This design was run with a modified .lib file in place of the original IHP SG13G2 PDK's. Gate delays, capacitances and power were changed (see the excerpt below), so these are not the results of the original IHP SG13G2. The PDK's .lef, .gds and wire RC files are unchanged.

File: src/rtl/transaction_engine.sv
// Coin-ledger transfer engine: validates a transfer request, authenticates the
// sender through an external hash unit, then commits both balances on one edge.
module transaction_engine #(
  parameter int NUM_PLAYERS  = 4,
  parameter int AMOUNT_W     = 8,
  parameter int KEY_W        = 8,
  parameter int HASH_TIMEOUT = 64,
  parameter int IDX_W        = $clog2(NUM_PLAYERS)
) (
  input  logic                            clock,
  input  logic                            reset,
  input  logic                            mem_load,
  input  logic [IDX_W-1:0]                mem_index,
  input  logic [KEY_W-1:0]                mem_public_key,
  input  logic [AMOUNT_W-1:0]             mem_balance,
  input  logic                            start,
  input  logic [IDX_W-1:0]                src,
  input  logic [IDX_W-1:0]                dst,
  input  logic [AMOUNT_W-1:0]             amount,
  input  logic [KEY_W-1:0]                key,
  output logic                            hash_req,
  output logic [KEY_W-1:0]                hash_key,
  input  logic                            hash_valid,
  input  logic [KEY_W-1:0]                hash_result,
  output logic                            busy,
  output logic                            done,
  output logic [2:0]                      status,
  output logic [NUM_PLAYERS*AMOUNT_W-1:0] balances_out
);
  localparam int CNT_W = $clog2(HASH_TIMEOUT + 1);

  typedef enum logic [2:0] {
    ST_IDLE, ST_CHECK, ST_HASH_REQ, ST_HASH_WAIT, ST_COMMIT, ST_DONE
  } state_t;

  state_t              state_reg, state_next;
  logic [2:0]          status_reg, status_next;
  logic [IDX_W-1:0]    src_reg, dst_reg;
  logic [AMOUNT_W-1:0] amount_reg;
  logic [KEY_W-1:0]    req_key_reg, hash_key_reg;
  logic [CNT_W-1:0]    wait_cnt_reg;
  logic [AMOUNT_W-1:0] bal_reg     [NUM_PLAYERS];
  logic [KEY_W-1:0]    pub_key_reg [NUM_PLAYERS];

  logic                idx_bad;
  logic [AMOUNT_W:0]   dst_sum;
  logic                timeout_hit;

  assign idx_bad = (int'(src_reg) >= NUM_PLAYERS) || (int'(dst_reg) >= NUM_PLAYERS) ||
                   (src_reg == dst_reg);
  // One extra bit catches receiver overflow without wrapping.
  assign dst_sum     = {1'b0, bal_reg[dst_reg]} + {1'b0, amount_reg};
  assign timeout_hit = (wait_cnt_reg == CNT_W'(HASH_TIMEOUT - 1));

  always_comb begin
    state_next  = state_reg;
    status_next = status_reg;
    case (state_reg)
      ST_IDLE: begin
        if (start) state_next = ST_CHECK;
      end
      ST_CHECK: begin
        state_next = ST_DONE;
        if (idx_bad)                         status_next = 3'd3;
        else if (amount_reg == '0)           status_next = 3'd2;
        else if (bal_reg[src_reg] < amount_reg) status_next = 3'd1;
        else if (dst_sum[AMOUNT_W])          status_next = 3'd5;
        else                                 state_next  = ST_HASH_REQ;
      end
      ST_HASH_REQ: state_next = ST_HASH_WAIT;
      ST_HASH_WAIT: begin
        if (hash_valid) begin
          if (hash_result == pub_key_reg[src_reg]) begin
            state_next = ST_COMMIT;
          end else begin
            status_next = 3'd4;
            state_next  = ST_DONE;
          end
        end else if (timeout_hit) begin
          status_next = 3'd6;
          state_next  = ST_DONE;
        end
      end
      ST_COMMIT: begin
        status_next = 3'd0;
        state_next  = ST_DONE;
      end
      ST_DONE: state_next = ST_IDLE;
      default: state_next = ST_IDLE;
    endcase
  end

  always_ff @(posedge clock or posedge reset) begin
    if (reset) begin
      state_reg  <= ST_IDLE;
      status_reg <= '0;
    end else begin
      state_reg  <= state_next;
      status_reg <= status_next;
    end
  end

  always_ff @(posedge clock or posedge reset) begin
    if (reset) begin
      src_reg      <= '0;
      dst_reg      <= '0;
      amount_reg   <= '0;
      req_key_reg  <= '0;
      hash_key_reg <= '0;
      wait_cnt_reg <= '0;
    end else begin
      if (state_reg == ST_IDLE && start) begin
        src_reg     <= src;
        dst_reg     <= dst;
        amount_reg  <= amount;
        req_key_reg <= key;
      end
      // Staged during CHECK so the key is already stable when hash_req rises.
      if (state_reg == ST_CHECK) hash_key_reg <= req_key_reg;
      if (state_reg == ST_HASH_REQ)       wait_cnt_reg <= '0;
      else if (state_reg == ST_HASH_WAIT) wait_cnt_reg <= wait_cnt_reg + CNT_W'(1);
    end
  end

  // Ledger: loader writes only while idle; commit moves funds on a single edge.
  always_ff @(posedge clock or posedge reset) begin
    if (reset) begin
      for (int i = 0; i < NUM_PLAYERS; i++) begin
        bal_reg[i]     <= '0;
        pub_key_reg[i] <= '0;
      end
    end else if (state_reg == ST_IDLE && mem_load) begin
      for (int i = 0; i < NUM_PLAYERS; i++) begin
        if (int'(mem_index) == i) begin
          bal_reg[i]     <= mem_balance;
          pub_key_reg[i] <= mem_public_key;
        end
      end
    end else if (state_reg == ST_COMMIT) begin
      for (int i = 0; i < NUM_PLAYERS; i++) begin
        if (int'(src_reg) == i)      bal_reg[i] <= bal_reg[i] - amount_reg;
        else if (int'(dst_reg) == i) bal_reg[i] <= bal_reg[i] + amount_reg;
      end
    end
  end

  for (genvar gi = 0; gi < NUM_PLAYERS; gi++) begin : g_out
    assign balances_out[gi*AMOUNT_W +: AMOUNT_W] = bal_reg[gi];
  end

  assign busy     = (state_reg != ST_IDLE);
  assign done     = (state_reg == ST_DONE);
  assign hash_req = (state_reg == ST_HASH_REQ);
  assign hash_key = hash_key_reg;
  assign status   = status_reg;

endmodule

File: config.mk
export PLATFORM = ihp-sg13g2
export DESIGN_NAME = transaction_engine
export DESIGN_NICKNAME = d
export VERILOG_FILES = /design/src/rtl/transaction_engine.sv
export SDC_FILE = /design/constraint.sdc
export NUM_CORES = 1
export LEC_CHECK = 0
export ABC_AREA = 1
export BUFFER_PORTS_ARGS = -buffer_cell sg13g2_buf_2
export CAP_MARGIN = 30
export CELL_PAD_IN_SITES_DETAIL_PLACEMENT = 1
export CELL_PAD_IN_SITES_GLOBAL_PLACEMENT = 2
export CORE_MARGIN = 20
export CORE_UTILIZATION = 40
export CTS_CLUSTER_SIZE = 6
export DETAILED_ROUTE_END_ITERATION = 16
export LIB_FILES = /design/modified/sg13g2_stdcell_typ_1p20V_25C.lib
export MAX_ROUTING_LAYER = Metal4
export PLACE_DENSITY_LB_ADDON = 0.3
export REMOVE_ABC_BUFFERS = 1
export SLEW_MARGIN = 25
export SYNTH_ARGS = -nofsm -noshare
export SYNTH_HDL_FRONTEND = slang
export SYNTH_SLANG_ARGS = --single-unit
File: constraint.sdc
create_clock -name clock -period 7.55 [get_ports clock]
set_input_delay 0.3775 -clock clock [delete_from_list [all_inputs] [get_ports clock]]
set_output_delay 0.3775 -clock clock [all_outputs]
set_load 0.01 [all_outputs]
File: ihp-sg13g2_excerpts/config.mk
# Some lines of ihp-sg13g2/config.mk
# A value set with ?= is a default, which the design's own settings replace.
export DONT_USE_CELLS += \
sg13g2_lgcp_1 \
sg13g2_sighold \
sg13g2_slgcp_1 \
sg13g2_dfrbp_2
export IO_PLACER_V ?= Metal2
export IO_PLACER_H ?= Metal3
export MIN_ROUTING_LAYER    ?= Metal2
export MAX_ROUTING_LAYER    ?= Metal5
File: ihp-sg13g2_excerpts/tech.lef
# Some lines of ihp-sg13g2/lef/sg13g2_tech.lef
LAYER Metal1
  TYPE ROUTING ;
  DIRECTION HORIZONTAL ;
  PITCH 0.42 ;
  WIDTH 0.16 ;
END Metal1
LAYER Metal2
  TYPE ROUTING ;
  DIRECTION VERTICAL ;
  PITCH 0.48 ;
  WIDTH 0.20 ;
END Metal2
LAYER Metal3
  TYPE ROUTING ;
  DIRECTION HORIZONTAL ;
  PITCH 0.42 ;
  WIDTH 0.20 ;
END Metal3
LAYER Metal4
  TYPE ROUTING ;
  DIRECTION VERTICAL ;
  PITCH 0.48 ;
  WIDTH 0.20 ;
END Metal4
LAYER Metal5
  TYPE ROUTING ;
  DIRECTION HORIZONTAL ;
  PITCH 0.42 ;
  WIDTH 0.20 ;
END Metal5
# Some lines of ihp-sg13g2/lef/sg13g2_stdcell.lef
SITE CoreSite
  CLASS CORE ;
  SIZE 0.48 BY 3.78 ;
END CoreSite
File: ihp-sg13g2_excerpts/setRC.tcl
# Some lines of ihp-sg13g2/setRC.tcl
# Resistance in kohm and capacitance in pF, per um of wire. Final timing uses extracted values instead.
set_layer_rc -layer Metal2 -resistance 2.53519E-03 -capacitance 1.69121E-04
set_layer_rc -layer Metal3 -resistance 1.54329E-03 -capacitance 1.82832E-04
set_layer_rc -layer Metal4 -resistance 6.31424E-04 -capacitance 1.66454E-04
set_layer_rc -layer Metal5 -resistance 6.84051E-04 -capacitance 8.57431E-05
set_wire_rc -signal -resistance 2.07259E-03 -capacitance 1.73072E-04
set_wire_rc -clock -resistance 2.48603E-03 -capacitance 1.44812E-04
File: ihp-sg13g2_excerpts/modified/cells.lib
/* Modified .lib (not the original IHP SG13G2 values) */
/* Excerpt of the modified library that the flow read. It holds, for a selection of cell families,
   the type with the most total area after synthesis of the first run. Some cells of the worst setup
   path after synthesis of the first run are included. Delay tables are given for some arcs of that
   path, cut to the rows and columns near its slews and loads. Of an arc's conditions, only those
   that set its delay on the path are kept. Further tables are examples, with their first few index
   points only. Everything else is left out. */
/* /design/modified/sg13g2_stdcell_typ_1p20V_25C.lib (modified) */
library (sg13g2_stdcell_typ_1p20V_25C) {
  delay_model : table_lookup;
  capacitive_load_unit (1,pf);
  leakage_power_unit : "1pW";
  time_unit : "1ns";
  voltage_unit : "1V";
  nom_voltage : 1.2;
  power_lut_template (POWER_7x7ds1) {
    variable_1 : input_transition_time;
    variable_2 : total_output_net_capacitance;
  }
  lu_table_template (TIMING_DELAY_7x7ds1) {
    variable_1 : input_net_transition;
    variable_2 : total_output_net_capacitance;
  }
  power_lut_template (passive_POWER_7x1ds1) {
    variable_1 : input_transition_time;
  }
  cell (sg13g2_a22oi_1) {
    area : 10.8486;
    cell_leakage_power : 258.289;
    pin (Y) {
      direction : "output";
      function : "!((A1*A2)+(B1*B2))";
      timing () {
        related_pin : "B1";
        timing_sense : negative_unate;
        timing_type : combinational;
        when : "(A1 * !A2)";
        cell_fall (TIMING_DELAY_7x7ds1) {
          index_1 ("0.0186, 0.0966");
          index_2 ("0.001, 0.0234");
          values ( \
            "0.033789, 0.11397", \
            "0.0559636, 0.146007" \
          );
        }
      }
    }
    pin (A1) {
      direction : "input";
      capacitance : 0.00347604;
    }
    pin (A2) {
      direction : "input";
      capacitance : 0.00346717;
    }
    pin (B1) {
      direction : "input";
      capacitance : 0.00340241;
    }
    pin (B2) {
      direction : "input";
      capacitance : 0.00337724;
    }
  }
  cell (sg13g2_and2_1) {
    area : 9.072;
    cell_leakage_power : 191.278;
    pin (X) {
      direction : "output";
      function : "(A*B)";
      timing () {
        related_pin : "A";
        timing_sense : positive_unate;
        timing_type : combinational;
        cell_rise (TIMING_DELAY_7x7ds1) {
          index_1 ("0.0186, 0.0966");
          index_2 ("0.001, 0.0234");
          values ( \
            "0.0384525, 0.0783476", \
            "0.0571226, 0.0975821" \
          );
        }
      }
    }
    pin (A) {
      direction : "input";
      capacitance : 0.00320363;
    }
    pin (B) {
      direction : "input";
      capacitance : 0.00319551;
    }
  }
  cell (sg13g2_buf_2) {
    area : 9.072;
    pin (X) {
      direction : "output";
      function : "A";
      timing () {
        related_pin : "A";
        timing_sense : positive_unate;
        timing_type : combinational;
        cell_fall (TIMING_DELAY_7x7ds1) {
          index_1 ("0.0186, 0.0966");
          index_2 ("0.001, 0.0468, 0.078");
          values ( \
            "0.0500591, 0.100506, 0.129319", \
            "0.0798095, 0.131322, 0.160205" \
          );
        }
      }
    }
    pin (A) {
      direction : "input";
      capacitance : 0.0024883;
    }
  }
  cell (sg13g2_buf_4) {
    area : 14.5152;
    pin (X) {
      direction : "output";
      function : "A";
      timing () {
        related_pin : "A";
        timing_sense : positive_unate;
        timing_type : combinational;
        cell_fall (TIMING_DELAY_7x7ds1) {
          index_1 ("0.0186, 0.0966, 0.174");
          index_2 ("0.001, 0.0936, 0.156");
          values ( \
            "0.0512046, 0.10385, 0.132888", \
            "0.081873, 0.135345, 0.164512", \
            "0.10211, 0.157293, 0.186434" \
          );
        }
      }
    }
    pin (A) {
      direction : "input";
      capacitance : 0.00351704;
    }
  }
  cell (sg13g2_buf_8) {
    area : 23.5872;
    cell_leakage_power : 1745.58;
    pin (X) {
      direction : "output";
      function : "A";
    }
    pin (A) {
      direction : "input";
      capacitance : 0.00813749;
    }
  }
  cell (sg13g2_dfrbpq_1) {
    area : 48.9888;
    cell_leakage_power : 760.669;
    pin (Q) {
      direction : "output";
      function : "IQ";
      timing () {
        related_pin : "CLK";
        timing_sense : non_unate;
        timing_type : rising_edge;
        cell_rise (TIMING_DELAY_7x7ds1) {
          index_1 ("0.0186, 0.0966");
          index_2 ("0.001, 0.0234");
          values ( \
            "0.114108, 0.161736", \
            "0.141535, 0.189582" \
          );
        }
      }
    }
    pin (CLK) {
      direction : "input";
      capacitance : 0.00340671;
      internal_power () {
        rise_power (passive_POWER_7x1ds1) {
          index_1 ("0.0186, 0.0966, 0.174");
          values ( \
            "0.0111573, 0.0107671, 0.0107938" \
          );
        }
      }
    }
    pin (D) {
      direction : "input";
      capacitance : 0.00174613;
    }
    pin (RESET_B) {
      direction : "input";
      capacitance : 0.00625659;
    }
    ff (IQ,IQN) {
      clear : "RESET_B'";
      clocked_on : "CLK";
      next_state : "D";
    }
  }
  cell (sg13g2_inv_1) {
    area : 5.4432;
    cell_leakage_power : 151.838;
    pin (Y) {
      direction : "output";
      function : "!(A)";
      timing () {
        related_pin : "A";
        timing_sense : negative_unate;
        timing_type : combinational;
        cell_rise (TIMING_DELAY_7x7ds1) {
          index_1 ("0.0186, 0.0966");
          index_2 ("0.001, 0.0234");
          values ( \
            "0.0228268, 0.0942356", \
            "0.0442151, 0.141391" \
          );
        }
      }
    }
    pin (A) {
      direction : "input";
      capacitance : 0.00364166;
    }
  }
  cell (sg13g2_mux2_1) {
    area : 18.144;
    cell_leakage_power : 349.801;
    pin (X) {
      direction : "output";
      function : "(!S*A0)+(S*A1)";
      timing () {
        related_pin : "A0";
        timing_sense : positive_unate;
        timing_type : combinational;
        cell_rise (TIMING_DELAY_7x7ds1) {
          index_1 ("0.0186, 0.0966, 0.174");
          index_2 ("0.001, 0.0234");
          values ( \
            "0.0824283, 0.156109", \
            "0.119481, 0.193509", \
            "0.144695, 0.219655" \
          );
        }
      }
    }
    pin (A0) {
      direction : "input";
      capacitance : 0.00319763;
    }
    pin (A1) {
      direction : "input";
      capacitance : 0.0033173;
    }
    pin (S) {
      direction : "input";
      capacitance : 0.00580786;
    }
  }
  cell (sg13g2_nand2_1) {
    area : 7.2576;
    cell_leakage_power : 180.365;
    pin (Y) {
      direction : "output";
      function : "!(A*B)";
      internal_power () {
        related_pin : "B";
        rise_power (POWER_7x7ds1) {
          index_1 ("0.0186, 0.0966, 0.174");
          index_2 ("0.001, 0.0234");
          values ( \
            "0.00117007, 0.00125857", \
            "0.00107857, 0.00117692", \
            "0.00114835, 0.00113993" \
          );
        }
      }
    }
    pin (A) {
      direction : "input";
      capacitance : 0.00277049;
    }
    pin (B) {
      direction : "input";
      capacitance : 0.002859;
    }
  }
  cell (sg13g2_nand2_2) {
    area : 10.8864;
    pin (Y) {
      direction : "output";
      function : "!(A*B)";
      timing () {
        related_pin : "A";
        timing_sense : negative_unate;
        timing_type : combinational;
        cell_fall (TIMING_DELAY_7x7ds1) {
          index_1 ("0.0186, 0.0966");
          index_2 ("0.001, 0.0468");
          values ( \
            "0.0163778, 0.0758073", \
            "0.0287119, 0.100232" \
          );
        }
      }
    }
    pin (A) {
      direction : "input";
      capacitance : 0.00536796;
    }
    pin (B) {
      direction : "input";
      capacitance : 0.0054846;
    }
  }
  cell (sg13g2_nand3_1) {
    area : 9.072;
    pin (Y) {
      direction : "output";
      function : "!(A*B*C)";
      timing () {
        related_pin : "A";
        timing_sense : negative_unate;
        timing_type : combinational;
        cell_fall (TIMING_DELAY_7x7ds1) {
          index_1 ("0.0186, 0.0966");
          index_2 ("0.001, 0.0234");
          values ( \
            "0.0259185, 0.106343", \
            "0.0409582, 0.128078" \
          );
        }
      }
    }
    pin (A) {
      direction : "input";
      capacitance : 0.00276458;
    }
    pin (B) {
      direction : "input";
      capacitance : 0.00288911;
    }
    pin (C) {
      direction : "input";
      capacitance : 0.00286;
    }
  }
  cell (sg13g2_nor2_1) {
    area : 7.2576;
    cell_leakage_power : 121.068;
    pin (Y) {
      direction : "output";
      function : "!(A+B)";
    }
    pin (A) {
      direction : "input";
      capacitance : 0.00374004;
    }
    pin (B) {
      direction : "input";
      capacitance : 0.00359044;
    }
  }
  cell (sg13g2_nor2b_1) {
    area : 9.072;
    pin (Y) {
      direction : "output";
      function : "!(A+!B_N)";
      timing () {
        related_pin : "B_N";
        timing_sense : positive_unate;
        timing_type : combinational;
        cell_rise (TIMING_DELAY_7x7ds1) {
          index_1 ("0.0186, 0.0966, 0.174");
          index_2 ("0.001, 0.0234, 0.039");
          values ( \
            "0.0589503, 0.166623, 0.240255", \
            "0.0864518, 0.194328, 0.268186", \
            "0.104131, 0.212155, 0.285986" \
          );
        }
      }
    }
    pin (A) {
      direction : "input";
      capacitance : 0.00359588;
    }
    pin (B_N) {
      direction : "input";
      capacitance : 0.00278709;
    }
  }
  cell (sg13g2_o21ai_1) {
    area : 9.072;
    cell_leakage_power : 252.014;
    pin (Y) {
      direction : "output";
      function : "!((A1+A2)*B1)";
      timing () {
        related_pin : "B1";
        timing_sense : negative_unate;
        timing_type : combinational;
        when : "(!A1 * A2)";
        cell_rise (TIMING_DELAY_7x7ds1) {
          index_1 ("0.0186, 0.0966");
          index_2 ("0.001, 0.0234, 0.039");
          values ( \
            "0.0180858, 0.0716655, 0.107744", \
            "0.0344945, 0.101607, 0.13847" \
          );
        }
      }
      internal_power () {
        related_pin : "B1";
        rise_power (POWER_7x7ds1) {
          index_1 ("0.0186, 0.0966, 0.174");
          index_2 ("0.001, 0.0234");
          values ( \
            "0.00131187, 0.00170969", \
            "0.00119306, 0.00152686", \
            "0.00130792, 0.0014148" \
          );
        }
      }
    }
    pin (A1) {
      direction : "input";
      capacitance : 0.00340527;
    }
    pin (A2) {
      direction : "input";
      capacitance : 0.00337401;
    }
    pin (B1) {
      direction : "input";
      capacitance : 0.00324173;
    }
  }
  cell (sg13g2_or2_1) {
    area : 9.072;
    cell_leakage_power : 178.087;
    pin (X) {
      direction : "output";
      function : "(A+B)";
      timing () {
        related_pin : "A";
        timing_sense : positive_unate;
        timing_type : combinational;
        cell_rise (TIMING_DELAY_7x7ds1) {
          index_1 ("0.0186, 0.0966, 0.174");
          index_2 ("0.001, 0.0234");
          values ( \
            "0.0467844, 0.101543", \
            "0.0776302, 0.132823", \
            "0.0975225, 0.153437" \
          );
        }
      }
    }
    pin (A) {
      direction : "input";
      capacitance : 0.00246875;
    }
    pin (B) {
      direction : "input";
      capacitance : 0.00229712;
    }
  }
  cell (sg13g2_xnor2_1) {
    area : 14.5152;
    cell_leakage_power : 315.523;
    pin (Y) {
      direction : "output";
      function : "!(A^B)";
      timing () {
        related_pin : "A";
        timing_sense : non_unate;
        timing_type : combinational;
        cell_rise (TIMING_DELAY_7x7ds1) {
          index_1 ("0.0186, 0.0966");
          index_2 ("0.001, 0.0234");
          values ( \
            "0.0456927, 0.156589", \
            "0.0688278, 0.18361" \
          );
        }
      }
    }
    pin (A) {
      direction : "input";
      capacitance : 0.00702724;
    }
    pin (B) {
      direction : "input";
      capacitance : 0.00636039;
    }
  }
}
# results with the modified .lib
Word-level counts from Yosys, hierarchy flattened
Index checks and enable logic that the tools add are counted.

Bitwise operators: 2. Multiplexer cells: 42. $add $sub $neg: 10. $lt $le $gt $ge: 3. Equal/unequal tests: 25. Reduce and logical (&&, ||, !) cells: 25.

Operators by type and width (number): 8-bit two-way mux (18); 32-bit two-way mux (2); 8-bit binary-select mux with 2-bit select (3); 3-bit two-way mux (14); 8-bit adder (4); 8-bit subtractor (4); 3-bit nonzero test (6); 3-bit case mux with 5 select lines (1); 7-bit two-way mux (2); 2-bit equality test (second input constant) (6); 3-bit AND reduction (4); 2-bit AND reduction (5); 8-bit by 8-bit adder with 9-bit output (1); 3-bit case mux with 3 select lines (1); 8-bit equality test (1); 8-bit zero test (1); 8-bit < comparator (1); 2-bit by 1-bit != test with 1-bit output (second input constant) (4); 7-bit by 1-bit adder with 7-bit output (second input constant) (1); 7-bit by 6-bit equality test with 1-bit output (second input constant) (1); 2-bit by 1-bit equality test with 1-bit output (second input constant) (3); 3-bit by 2-bit equality test with 1-bit output (second input constant) (2); 3-bit equality test (second input constant) (2); 3-bit >= comparator (second input constant) (2); other kinds (12) (18).

Logic and storage cells: 123. Bits in registers: 105. Output and inout port bits: 46.

Depth between registers and ports, before layout
Gate-level depths: netlist of the first run.

Depth after elaboration: 10. Mapped depth: 23.

Least setup slack after synthesis of the first run
Ideal clock, no wire load.

Path type: input -> register. Start: input port mem_load. End: register bal_reg (netlist bit balances_out[30]). Data required time: 7459 ps. Stages: 9. Path slack: 6550 ps. Arrival: 910 ps. Library setup time: 91 ps. Cell sequence: nor2b_1 -> buf_2 -> nand3_1 -> buf_2 -> o21ai_1 -> nand2_2 -> buf_4 -> nor2b_1 -> a22oi_1.

Word-level cells in the longest chain between the ends: 3. Elaborated cells on any way between the ends: 6.

Ends and longest elaborated chain: start: declaration (line 12) `input logic mem_load,`; 1-bit logical AND * (line 132) `end else if (state_reg == ST_IDLE && mem_load) begin`; 2-bit by 1-bit != test with 1-bit output (no source line), or another cell as far along; 3-bit AND reduction (no source line); end signal: indexed assignment (line 135) `bal_reg[i] <= mem_balance;`; end: declaration (line 42) `logic [AMOUNT_W-1:0] bal_reg [NUM_PLAYERS];`.

Every way passes the cells marked *; elsewhere a longest branch is shown, timed or not. A chain may end at the register's enable or synchronous reset.

Final worst setup path of the first run
Start: register src_reg[0]. End: register status_reg[1], in the netlist status[1].

Word-level cells in the longest chain between the ends: 9. Elaborated cells on any way between the ends: 17.

Ends and longest elaborated chain: start: declaration (line 38) `logic [IDX_W-1:0] src_reg, dst_reg;`; start signal: assignment (line 113) `src_reg <= src;`; 2-bit NOT with 3-bit output (implied by the code) (line 66, 73); 8-bit binary-select mux with 2-bit select (line 66) `else if (bal_reg[src_reg] < amount_reg) status_next = 3'd1;`; 8-bit two-way mux (implied by the code) (2 in series) (line 66); 8-bit < comparator (line 66); 3-bit two-way mux (line 66); 3-bit two-way mux (line 65) `else if (amount_reg == '0) status_next = 3'd2;`; 3-bit two-way mux (line 64) `if (idx_bad) status_next = 3'd3;`; 3-bit case mux with 3 select lines (line 58) `case (state_reg)`; end signal: assignment (line 99) `status_reg <= status_next;`; end: declaration (line 37) `logic [2:0] status_reg, status_next;`.

Several ways; a longest one is shown, not always the timed one. The select of a mux whose other input is x is not followed.

Use of the excerpt's cells after synthesis of the first run
Cells by type: dfrbpq_1 (number 105, area of all instances 5143.8 um^2); nand2_1 (number 256, area of all instances 1857.9 um^2); nand3_1 (number 82, area of all instances 743.9 um^2); o21ai_1 (number 82, area of all instances 743.9 um^2); a22oi_1 (number 48, area of all instances 520.7 um^2); nor2_1 (number 60, area of all instances 435.5 um^2); inv_1 (number 71, area of all instances 386.5 um^2); and2_1 (number 39, area of all instances 353.8 um^2); xnor2_1 (number 24, area of all instances 348.4 um^2); buf_8 (number 14, area of all instances 330.2 um^2); mux2_1 (number 16, area of all instances 290.3 um^2); nand2_2 (number 19, area of all instances 206.8 um^2); buf_4 (number 7, area of all instances 101.6 um^2); buf_2 (number 11, area of all instances 99.8 um^2); nor2b_1 (number 7, area of all instances 63.5 um^2); or2_1 (number 1, area of all instances 9.1 um^2); types not in the excerpt (13) (number 126, area of all instances 1219.3 um^2); all cells (number 968, area of all instances 12855.0 um^2).

Cell delays on the worst setup path before layout of the first run
Ideal clock, no wire load.

Path type: input -> register. Arrival at the input port: 0.3775 ns.

Arc by arc: nor2b_1 (arc B_N->Y, edge in and out rise->rise, slew at the input 0.0000 ns, output load 0.0025 pF, arc delay 0.0597 ns, arrival at the output 0.4372 ns); buf_2 (arc A->X, edge in and out rise->rise, slew at the input 0.0402 ns, output load 0.0316 pF, arc delay 0.0930 ns, arrival at the output 0.5302 ns); nand3_1 (arc A->Y, edge in and out rise->fall, slew at the input 0.0614 ns, output load 0.0024 pF, arc delay 0.0396 ns, arrival at the output 0.5698 ns); buf_2 (arc A->X, edge in and out fall->fall, slew at the input 0.0312 ns, output load 0.0217 pF, arc delay 0.0777 ns, arrival at the output 0.6475 ns); o21ai_1 (arc B1->Y, edge in and out fall->rise, slew at the input 0.0376 ns, output load 0.0055 pF, arc delay 0.0334 ns, arrival at the output 0.6809 ns); nand2_2 (arc A->Y, edge in and out rise->fall, slew at the input 0.0635 ns, output load 0.0244 pF, arc delay 0.0573 ns, arrival at the output 0.7383 ns); buf_4 (arc A->X, edge in and out fall->fall, slew at the input 0.0521 ns, output load 0.0332 pF, arc delay 0.0828 ns, arrival at the output 0.8211 ns); nor2b_1 (arc A->Y, edge in and out fall->rise, slew at the input 0.0334 ns, output load 0.0036 pF, arc delay 0.0452 ns, arrival at the output 0.8663 ns); a22oi_1 (arc B1->Y, edge in and out rise->fall, slew at the input 0.0418 ns, output load 0.0018 pF, arc delay 0.0432 ns, arrival at the output 0.9095 ns).

Arrival: 0.9095 ns. Data required time: 7.4591 ns. Path slack: 6.5496 ns.

# results with the modified .lib
==> results.toml, run 1 <==
[place]
port_buffers = 96
dp.cells = 1077
gp_congestion = 0.620
post_dp_cell_area_um2 = 13500
dp_hpwl_um = 25800

[global_routing]
grt_max_degree = 17
grt_pass1_vias = 7205
overflow = 0
antenna_found_initial = 0
grt_usage_pct = 12.6
grt_pass1_wl_um = 49600

[worst_setup_path]
setup.worst_path.end_class = "flip-flop"
cp_max_fo = 7
crit_required_ns = 7.70
cp-start-kind = "flip-flop"
crit_type = "reg -> reg"
reg2reg_depth = 17
cpPeakStageDelay_ns = 0.25
crit_path_top_delay_cell = "dfrbpq_1"
cp.arrival_ns = 1.78
crit_chain = "inv_8, nor2_2, buf_1, buf_1, buf_1, buf_1, a22oi_1, nor2b_1, inv_1, a22oi_1, nand2_1, nand3_1, nand2b_1, nand2_2, nand2_1, nand2_1, nand2_1"

[floorplan]
num_tap_cells = 0
fp.coreArea_um2 = 31100
die_w_um = 219
floorplan.initialDensity_pct = 41.3
die_h_um = 219
fp.dieArea_um2 = 48100
io_pins = 97
rows = 46

[power]
vdd_drop_max_mv = 3.33
power_density_nw_per_um2 = 220
power_leakage_nw = 1460

[timing]
finalHoldViolations = 0
worst_pin_slew_ns = 0.286
drv_fanout = 1
finalMaxSlewViolations = 0
fin_setup_tns_ns = 0
fmax_mhz = 613
skew_ns = 0.00362
setup_viol = 0
slew_headroom_pct = 88.6
period_minus_slack_ns = 1.63
period_share_pct = 21.6
grt_setup_unrepaired = "false"

[job]
cap_violations = 0

[cts]
cts_made_buffers = 17
postCtsHoldBufs = 0
cts_htree_levels = 4
path_clk_slew_ns = 0.03
clk_latency_ns = 0.24
cts_buffer_depth = 2
cts_setup_buffers = 0
ctsResizeCount = 0
root_buffer = "buf_8"
cts_tree = "done"
cts_sinks = 105

[finish]
final_nets = 1147
antenna_cells = 0
final_cell_area_um2 = 14400
area_delta_synth_final_pct = 11.8
n_fill_cell = 2285
instances_no_fill = 1101
drive_gt1_share_pct = 14.3

[drt]
wire_per_inst_um = 29.5
drc = 0
dr.first_iter.drc_count = 354
drtAntennaViolNets = 0
viasPerCell = 6.09
drt-total-wl_um = 32500
vias = 6705
firstDrtPassIters = 4

[synth]
netlist.area_leader.share_pct = 40.0
ys.flop_type = "dfrbpq_1"
synth_cells = 968
synth.most_common_cell = "nand2_1"
avgSynthCellArea_um2 = 13.3
mappedNetlistArea_um2 = 12900
synth_seq_area_share_pct = 40.0
yosysTopAreaCell = "dfrbpq_1"
yosysWarnings = 1
ys_ff_latch = 105
yosys-top-cells-area = "dfrbpq_1, nand2_1, nand3_1"
synthTopCellsByCount = "nand2_1, dfrbpq_1, nand3_1, o21ai_1, inv_1"
synth_cell_types = 29

[hold_path]
holdPathStages = 2
hold_path.class = "reg -> reg"

[run_status]
violations = "fanout limit"
run_status = "finished with violations"
[path summary, 6_finish.rpt]
check                                             from                      endpoint  slack, ns
min in group asynchronous                        reset    pub_key_reg[7]$_DFFE_PP0P_       0.48
max                             src_reg[0]$_DFFE_PP0P_         status[1]$_DFFE_PP0P_       5.92
max in group asynchronous                        reset  balances_out[21]$_DFFE_PP0P_       6.01
max reg2reg                     src_reg[0]$_DFFE_PP0P_         status[1]$_DFFE_PP0P_       5.92
min                        pub_key_reg[11]$_DFFE_PP0P_   pub_key_reg[11]$_DFFE_PP0P_       0.20
min reg2reg                pub_key_reg[11]$_DFFE_PP0P_   pub_key_reg[11]$_DFFE_PP0P_       0.20
[stage by stage]
step	utilization [%]	worst slack, ns	power (mW)	hold WS, ns
after floorplan	-	4.69	2.24	0.184
after global placement	43.4	5.79	2.70	0.190
after detailed placement	43.4	5.76	2.74	0.192
after CTS	46.2	5.91	3.19	0.198
after global routing	46.2	5.74	3.43	0.206
final	46.2	5.92	3.16	0.197
[power by group]
part           total, mW  internal [mW]  switching [mW]
sequential          1.30           1.12           0.179
clock              0.433          0.248           0.184
combinational       1.42          0.456           0.968
[cell families after synthesis]
group,share of synthesized area [%]
AOI/OAI and AO/OA,12.0
xor gates and xnor gates,3.05
buffers and inverters,9.12
DFF,40.0
muxes,2.26
and+or+nand+nor,33.6
[routing by layer]
metal   GRT usage [%]  wire (um)  up-vias
Metal5              -          0        -
Metal4         0.0184        745        0
Metal3           14.8      14800       93
Metal2           22.2      17000     3110
Metal1              -          -     3502
[worst max-delay path, delay by kind of cell (launching register included)]
kind / cells / cell delay (ns)
buf+inv: 6 / 0.71
simple gates: 9 / 0.46
flops: 1 / 0.25
compound gates: 2 / 0.13
[final cells by class]
type | instances | area (um^2) | area share (%)
Multi-Input combinational cell | 729 | 6540 | 45.5
Sequential cell | 105 | 5140 | 35.8
Timing Repair Buffer | 164 | 1360 | 9.49
Inverter | 79 | 474 | 3.29
Clock buffer | 24 | 851 | 5.92
[cell usage in the layout, fill, tap and decap left out, drive strengths merged]
master	instances
dfrbpq	105
nor2	69
mux2	16
nand2b	30
and2	39
nand4	4
buf	188
o21ai	82
xnor2	24
nand2	275
nand3	82
nor2b	7
xor2	3
and3	3
nand3b	13
a21oi	30
nor3	3
a22oi	48
inv	79
or2	1
Note: power is estimated with default switching activity, not from simulation.
==> run 2: changes to the inputs <==
--- a/config.mk
+++ b/config.mk
@@ -11,7 +11,7 @@
 export CELL_PAD_IN_SITES_DETAIL_PLACEMENT = 1
 export CELL_PAD_IN_SITES_GLOBAL_PLACEMENT = 2
 export CORE_MARGIN = 20
-export CORE_UTILIZATION = 40
+export CORE_UTILIZATION = 37
 export CTS_CLUSTER_SIZE = 6
 export DETAILED_ROUTE_END_ITERATION = 16
 export LIB_FILES = /design/modified/sg13g2_stdcell_typ_1p20V_25C.lib
==> constraint.sdc (replaced) <==
create_clock -name clock -period 1.6 [get_ports clock]
set_input_delay 0.08 -clock clock [delete_from_list [all_inputs] [get_ports clock]]
set_output_delay 0.08 -clock clock [all_outputs]
set_load 0.01 [all_outputs]
# results with the modified .lib
==> run 2 against run 1 <==
  * The run still ends with fanout limit unresolved
  * Sequential share of layout area is 0.81 points lower
  * Clock skew is 0.0076 ns higher
  * Sequential cell count unchanged
  * Register-to-register slack lost 5.7 ns
  * Non-clock buffer count is 23 higher
  * Utilization shrank 2.7 points
  * Largest cell class unchanged
  * Fmax rose by 15%
  * First-iteration DRC count fell by 17%
  * Die area grew 6.6%
  * Global-route usage down 0.52 points
  * Clock power grew to 4.7 times the previous value
==> results.toml, run 2 (synthesis results as in run 1) <==
[drt]
wire_per_inst_um = 30.0
drc = 0
firstDrtPassIters = 4
dr.first_iter.drc_count = 294
viasPerCell = 6.01
vias = 6752
drtAntennaViolNets = 0
drt-total-wl_um = 33700

[finish]
drive_gt1_share_pct = 14.2
n_fill_cell = 2465
ff_latch_area_um2 = 5140
area_delta_synth_final_pct = 14.4
layout_commonest_cell = "nand2_1"
multi_input_area_um2 = 6540
antenna_cells = 0
utilization_pct = 43.5
final_nets = 1170
mostFrequentLayoutCells = "nand2_1, dfrbpq_1, buf_2"

[place]
port_buffers = 96
dp_hpwl_um = 26700
gp_congestion = 0.613

[timing]
slew_headroom_pct = 90.0
period_minus_slack_ns = 1.42
setup_viol = 0
worst_pin_slew_ns = 0.250
grt_setup_unrepaired = "false"
skew_ns = 0.0112
finalHoldViolations = 0
finalMaxSlewViolations = 0
fmax_mhz = 706
period_share_pct = 88.5
drv_fanout = 1

[worst_setup_path]
setup.worst_path.end_class = "flip-flop"
cp_max_fo = 8
crit_chain = "nand2_1, inv_4, buf_1, nand2_1, nand2_1, nand2_1, nand2_1, nand2b_1, nand2_1, nand2_1, nand2_1, nand2_1, nand2_1, nand2_2, nand2_1, nand2_2, nand2_1, nand2b_1, nand3_1, nand2_1, and2_1"
cpPeakStageDelay_ns = 0.25
crit_type = "reg -> reg"
cp-start-kind = "flip-flop"
cp.arrival_ns = 1.57
crit_required_ns = 1.76
critPathMostFrequentCell = "nand2_1"
crit_path_top_delay_cell = "dfrbpq_1"

[floorplan]
rows = 48
die_h_um = 226
fp.coreArea_um2 = 33800
fp.dieArea_um2 = 51300
floorplan.initialDensity_pct = 38.0
num_tap_cells = 0
die_w_um = 226
io_pins = 97

[cts]
cts_tree = "done"
path_clk_slew_ns = 0.03
cts_htree_levels = 4
cts_made_buffers = 17
root_buffer = "buf_8"
cts_buffer_depth = 2
ctsResizeCount = 0
cts_sinks = 105
clk_latency_ns = 0.24

[global_routing]
grt_usage_pct = 12.0
grt_pass1_wl_um = 50900
overflow = 0
grt_pass1_vias = 7217
antenna_found_initial = 0
grt_max_degree = 17

[power]
power.total_mw = 15.0
power_leakage_nw = 1670
power_density_nw_per_um2 = 1020
vdd_drop_max_mv = 15.3

[hold_path]
hold_path.class = "in -> reg"

[job]
cap_violations = 0

[run_status]
run_status = "finished with violations"
violations = "fanout limit"
-- run 2: final cells by class --
| type | instances | area share, % |
|---|---|---|
| inverters | 79 | 3.22 |
| flip-flops and latches | 105 | 35.0 |
| multi-input cells | 729 | 44.5 |
| clock buffers | 24 | 5.79 |
| repair buffers | 187 | 11.5 |
-- run 2: worst paths after layout --
path                                         from                      endpoint  slack [ns]  depth (start not counted)
hold / removal                          amount[7]     amount_reg[7]$_DFFE_PP0P_        0.01                          3
max in group asynchronous                   reset     amount_reg[4]$_DFFE_PP0P_        0.95                          4
hold reg to reg             status[2]$_DFFE_PP0P_         status[2]$_DFFE_PP0P_        0.19                          2
setup reg to reg           src_reg[1]$_DFFE_PP0P_  balances_out[31]$_DFFE_PP0P_        0.18                         21
setup / recovery           src_reg[1]$_DFFE_PP0P_  balances_out[31]$_DFFE_PP0P_        0.18                         21
min in group asynchronous                   reset    pub_key_reg[4]$_DFFE_PP0P_        0.29                          3
-- run 2: timing repair --
item | 4_1_cts | 5_1_grt
setup buffers | 0 | 0
endpoints found under the setup margin | 0 | 0
hold buffers | 14 | 3
endpoints found under the hold margin | 14 | 3
-- run 2: worst max-delay path: cells and delay by family (launching register included) --
kind,cells,cell delay (ns)
buffers and inverters,2,0.28
flip-flops,1,0.25
AND/OR/NAND/NOR,19,0.83
-- run 2: through the flow --
step	hold WS [ns]	instance area, um^2	setup WS [ns]	cells	TNS, ns
4_1_cts	0.00279	14700	0.179	1121	0
5_1_grt	0.0102	14700	0.0642	1124	0
6_report	0.0134	14700	0.184	1124	0
3_3_place_gp	0.187	13600	0.186	1083	0
3_5_place_dp	0.188	13600	0.165	1083	0
2_1_floorplan	0.170	12200	-0.966	913	-101.39
-- run 2: metal layers --
metal / wire length [um] / GRT usage, % / vias to the layer above
Metal5: 0 / - / -
Metal4: 572 / 0 / 0
Metal3: 15300 / 14.3 / 69
Metal2: 17800 / 21.2 / 3140
Metal1: - / - / 3543
-- run 2: power breakdown --
part	internal (mW)	switching (mW)	total [mW]
logic	2.19	4.64	6.83
registers	5.31	0.827	6.13
clock network	1.17	0.872	2.04
==> run 3: changes to the inputs <==
--- a/config.mk
+++ b/config.mk
@@ -5,15 +5,15 @@
 export SDC_FILE = /design/constraint.sdc
 export NUM_CORES = 1
 export LEC_CHECK = 0
-export ABC_AREA = 1
 export BUFFER_PORTS_ARGS = -buffer_cell sg13g2_buf_2
 export CAP_MARGIN = 30
 export CELL_PAD_IN_SITES_DETAIL_PLACEMENT = 1
 export CELL_PAD_IN_SITES_GLOBAL_PLACEMENT = 2
 export CORE_MARGIN = 20
-export CORE_UTILIZATION = 37
+export CORE_UTILIZATION = 40
 export CTS_CLUSTER_SIZE = 6
 export DETAILED_ROUTE_END_ITERATION = 16
+export HOLD_SLACK_MARGIN = 0.05
 export LIB_FILES = /design/modified/sg13g2_stdcell_typ_1p20V_25C.lib
 export MAX_ROUTING_LAYER = Metal4
 export PLACE_DENSITY_LB_ADDON = 0.3
# results with the modified .lib
==> run 3 against run 2 <==
  * The run still ends with fanout limit unresolved
  * Area after synthesis up 7.3%
  * Die area down 0.60%
  * Via count up 5.8%
  * Global-route usage up 0.77 points
  * Highest routed layer unchanged
  * Cell area up 15%
==> results.toml, run 3 <==
[cts]
cts_tree = "done"
root_buffer = "buf_8"
cts_sinks = 105
cts_htree_levels = 4
cts_buffer_depth = 2
cts_made_buffers = 17
clk_latency_ns = 0.24
path_clk_slew_ns = 0.03

[finish]
utilization_pct = 50.3
final_nets = 1171
n_fill_cell = 2311
mostFrequentLayoutCells = "buf_1, buf_2, o21ai_1"
layout_commonest_cell = "buf_1"
drive_gt1_share_pct = 16.7
multi_input_area_um2 = 7770
antenna_cells = 0
area_delta_synth_final_pct = 22.6
ff_latch_area_um2 = 5150

[worst_setup_path]
critical_path.top_delay_family = "compound AO/OA/AOI/OAI gates"
setup.worst_path.end_class = "flip-flop"
cp_max_fo = 8
cp.arrival_ns = 1.68
crit_chain = "buf_8, nor2_2, o21ai_1, a22oi_1, a221oi_1, buf_2, and4_1, o21ai_1, a21o_1, buf_1, mux2_1, a22oi_1, or4_1"
crit_required_ns = 1.75
cp-start-kind = "flip-flop"
critPathBufInv = 3
cpPeakStageDelay_ns = 0.19
crit_path_top_delay_cell = "dfrbpq_2"
crit_type = "reg -> reg"

[drt]
route.metal3.wl_um = 15700
vias = 7141
viasPerCell = 6.35
drc = 0
dr.first_iter.drc_count = 360
wire_per_inst_um = 32.1
firstDrtPassIters = 4
drt-total-wl_um = 36100
drtAntennaViolNets = 0
dr_wl_metal4_um = 619
wl_metal2_um = 19900

[timing]
worst_pin_slew_ns = 0.485
finalHoldViolations = 0
slew_headroom_pct = 80.7
period_minus_slack_ns = 1.53
finalMaxSlewViolations = 0
drv_fanout = 1
fmax_mhz = 652
period_share_pct = 95.8
setup_viol = 0
skew_ns = 0.00427
fin_setup_tns_ns = 0
postLayoutSetupSlackWorst_ns = 0.0673
grt_setup_unrepaired = "true"

[global_routing]
overflow = 0
grt_pass1_wl_um = 54300
antenna_found_initial = 0
grt_busiest_layer = "Metal2"
use_metal2_pct = 23.0
grt_pass1_vias = 7612
grtUsagemetal4_pct = 0.0945
grt_max_degree = 17
grt_usage_pct = 12.8
use_metal3_pct = 14.8

[place]
dpl_worst_slack_ns = -0.0343
dp_hpwl_um = 27900
port_buffers = 96
gp_congestion = 0.636

[synth]
avgSynthCellArea_um2 = 15.6
yosys-top-cells-area = "dfrbpq_1, mux2_1, mux4_1"
synth_cell_types = 35
yosysTopAreaCell = "dfrbpq_1"
mappedNetlistArea_um2 = 13800
yosysWarnings = 1
ys.flop_type = "dfrbpq_1"
synth.most_common_cell = "dfrbpq_1"
synth_cells = 883
synthTopCellsByCount = "dfrbpq_1, o21ai_1, buf_1, mux2_1, nor2_1"
ys_ff_latch = 105
synth_seq_area_share_pct = 37.3
netlist.area_leader.share_pct = 37.3

[floorplan]
num_tap_cells = 0
fp.dieArea_um2 = 51000
rows = 48
io_pins = 97
fp.coreArea_um2 = 33600
die_w_um = 226
floorplan.initialDensity_pct = 41.0
die_h_um = 226

[run_status]
violations = "fanout limit"
run_status = "finished with violations"

[hold_path]
hold_path.class = "in -> reg"

[job]
cap_violations = 0
run 3: cell families (layout without fill, tap and decap cells):
kind of cell           after synthesis  in the layout  share of synthesized area (%)
AND/OR/NAND/NOR                    269            269                           17.7
flip-flops                         105            105                           37.3
AO/OA/AOI/OAI                      230            230                           16.9
XOR/XNOR                            46             46                           4.84
multiplexers                        93             93                           15.9
buffers and inverters              140            382                           7.42
run 3: layout make-up:
class	instances	share of cell area (%)
multi-input combinational	638	46.0
sequential	105	30.5
timing repair buffer	308	16.9
clock buffer	24	5.03
inverter	50	1.65
run 3: path summary, 6_finish.rpt:
kind                                        startpoint                          end  slack, ns  cells after the start
setup reg to reg                src_reg[0]$_DFFE_PP0P_  balances_out[7]$_DFFE_PP0P_       0.07                     13
min in group asynchronous                        reset   pub_key_reg[6]$_DFFE_PP0P_       0.16                      2
setup / recovery                src_reg[0]$_DFFE_PP0P_  balances_out[7]$_DFFE_PP0P_       0.07                     13
hold / removal                          mem_balance[1]  balances_out[9]$_DFFE_PP0P_       0.06                      3
hold reg to reg            wait_cnt_reg[6]$_DFFE_PP0P_  wait_cnt_reg[6]$_DFFE_PP0P_       0.22                      2
max in group asynchronous                        reset      hash_key[0]$_DFFE_PP0P_       0.94                      4
run 3: per-layer routing:
layer   vias to the layer above  part of all wire (%)
Metal3                       77                    43
Metal1                     3720                     -
Metal4                        0                   1.7
Metal2                     3344                    55
Metal5                        -                     0
run 3: tightest hold or removal path, cell delays in order:
cell	delay (ns)
buf_2	0.07
o21ai_1	0.07
a22oi_1	0.05
run 3: stage by stage:
stage / hold slack (ns) / cell area (um^2) / std cells
3_3_place_gp: 0.201 / 15200 / 1049
2_1_floorplan: 0.188 / 13000 / 793
4_1_cts: 0.0509 / 16500 / 1102
5_1_grt: 0.0521 / 16900 / 1125
6_report: 0.0591 / 16900 / 1125
3_5_place_dp: 0.215 / 15200 / 1049
run 3: what timing repair did:
| action | CTS | global route |
|---|---|---|
| hold endpoints to repair | 55 | 0 |
| setup buffers | 0 | 24 |
| resized for setup | 5 | 42 |
| pin swaps | 2 | 30 |
| hold buffers | 29 | 0 |
| endpoints found under the setup margin | 1 | 21 |
Power of run 3 is not shown: default switching activity piles up to over one toggle a cycle in this logic, so the estimate is an artifact.
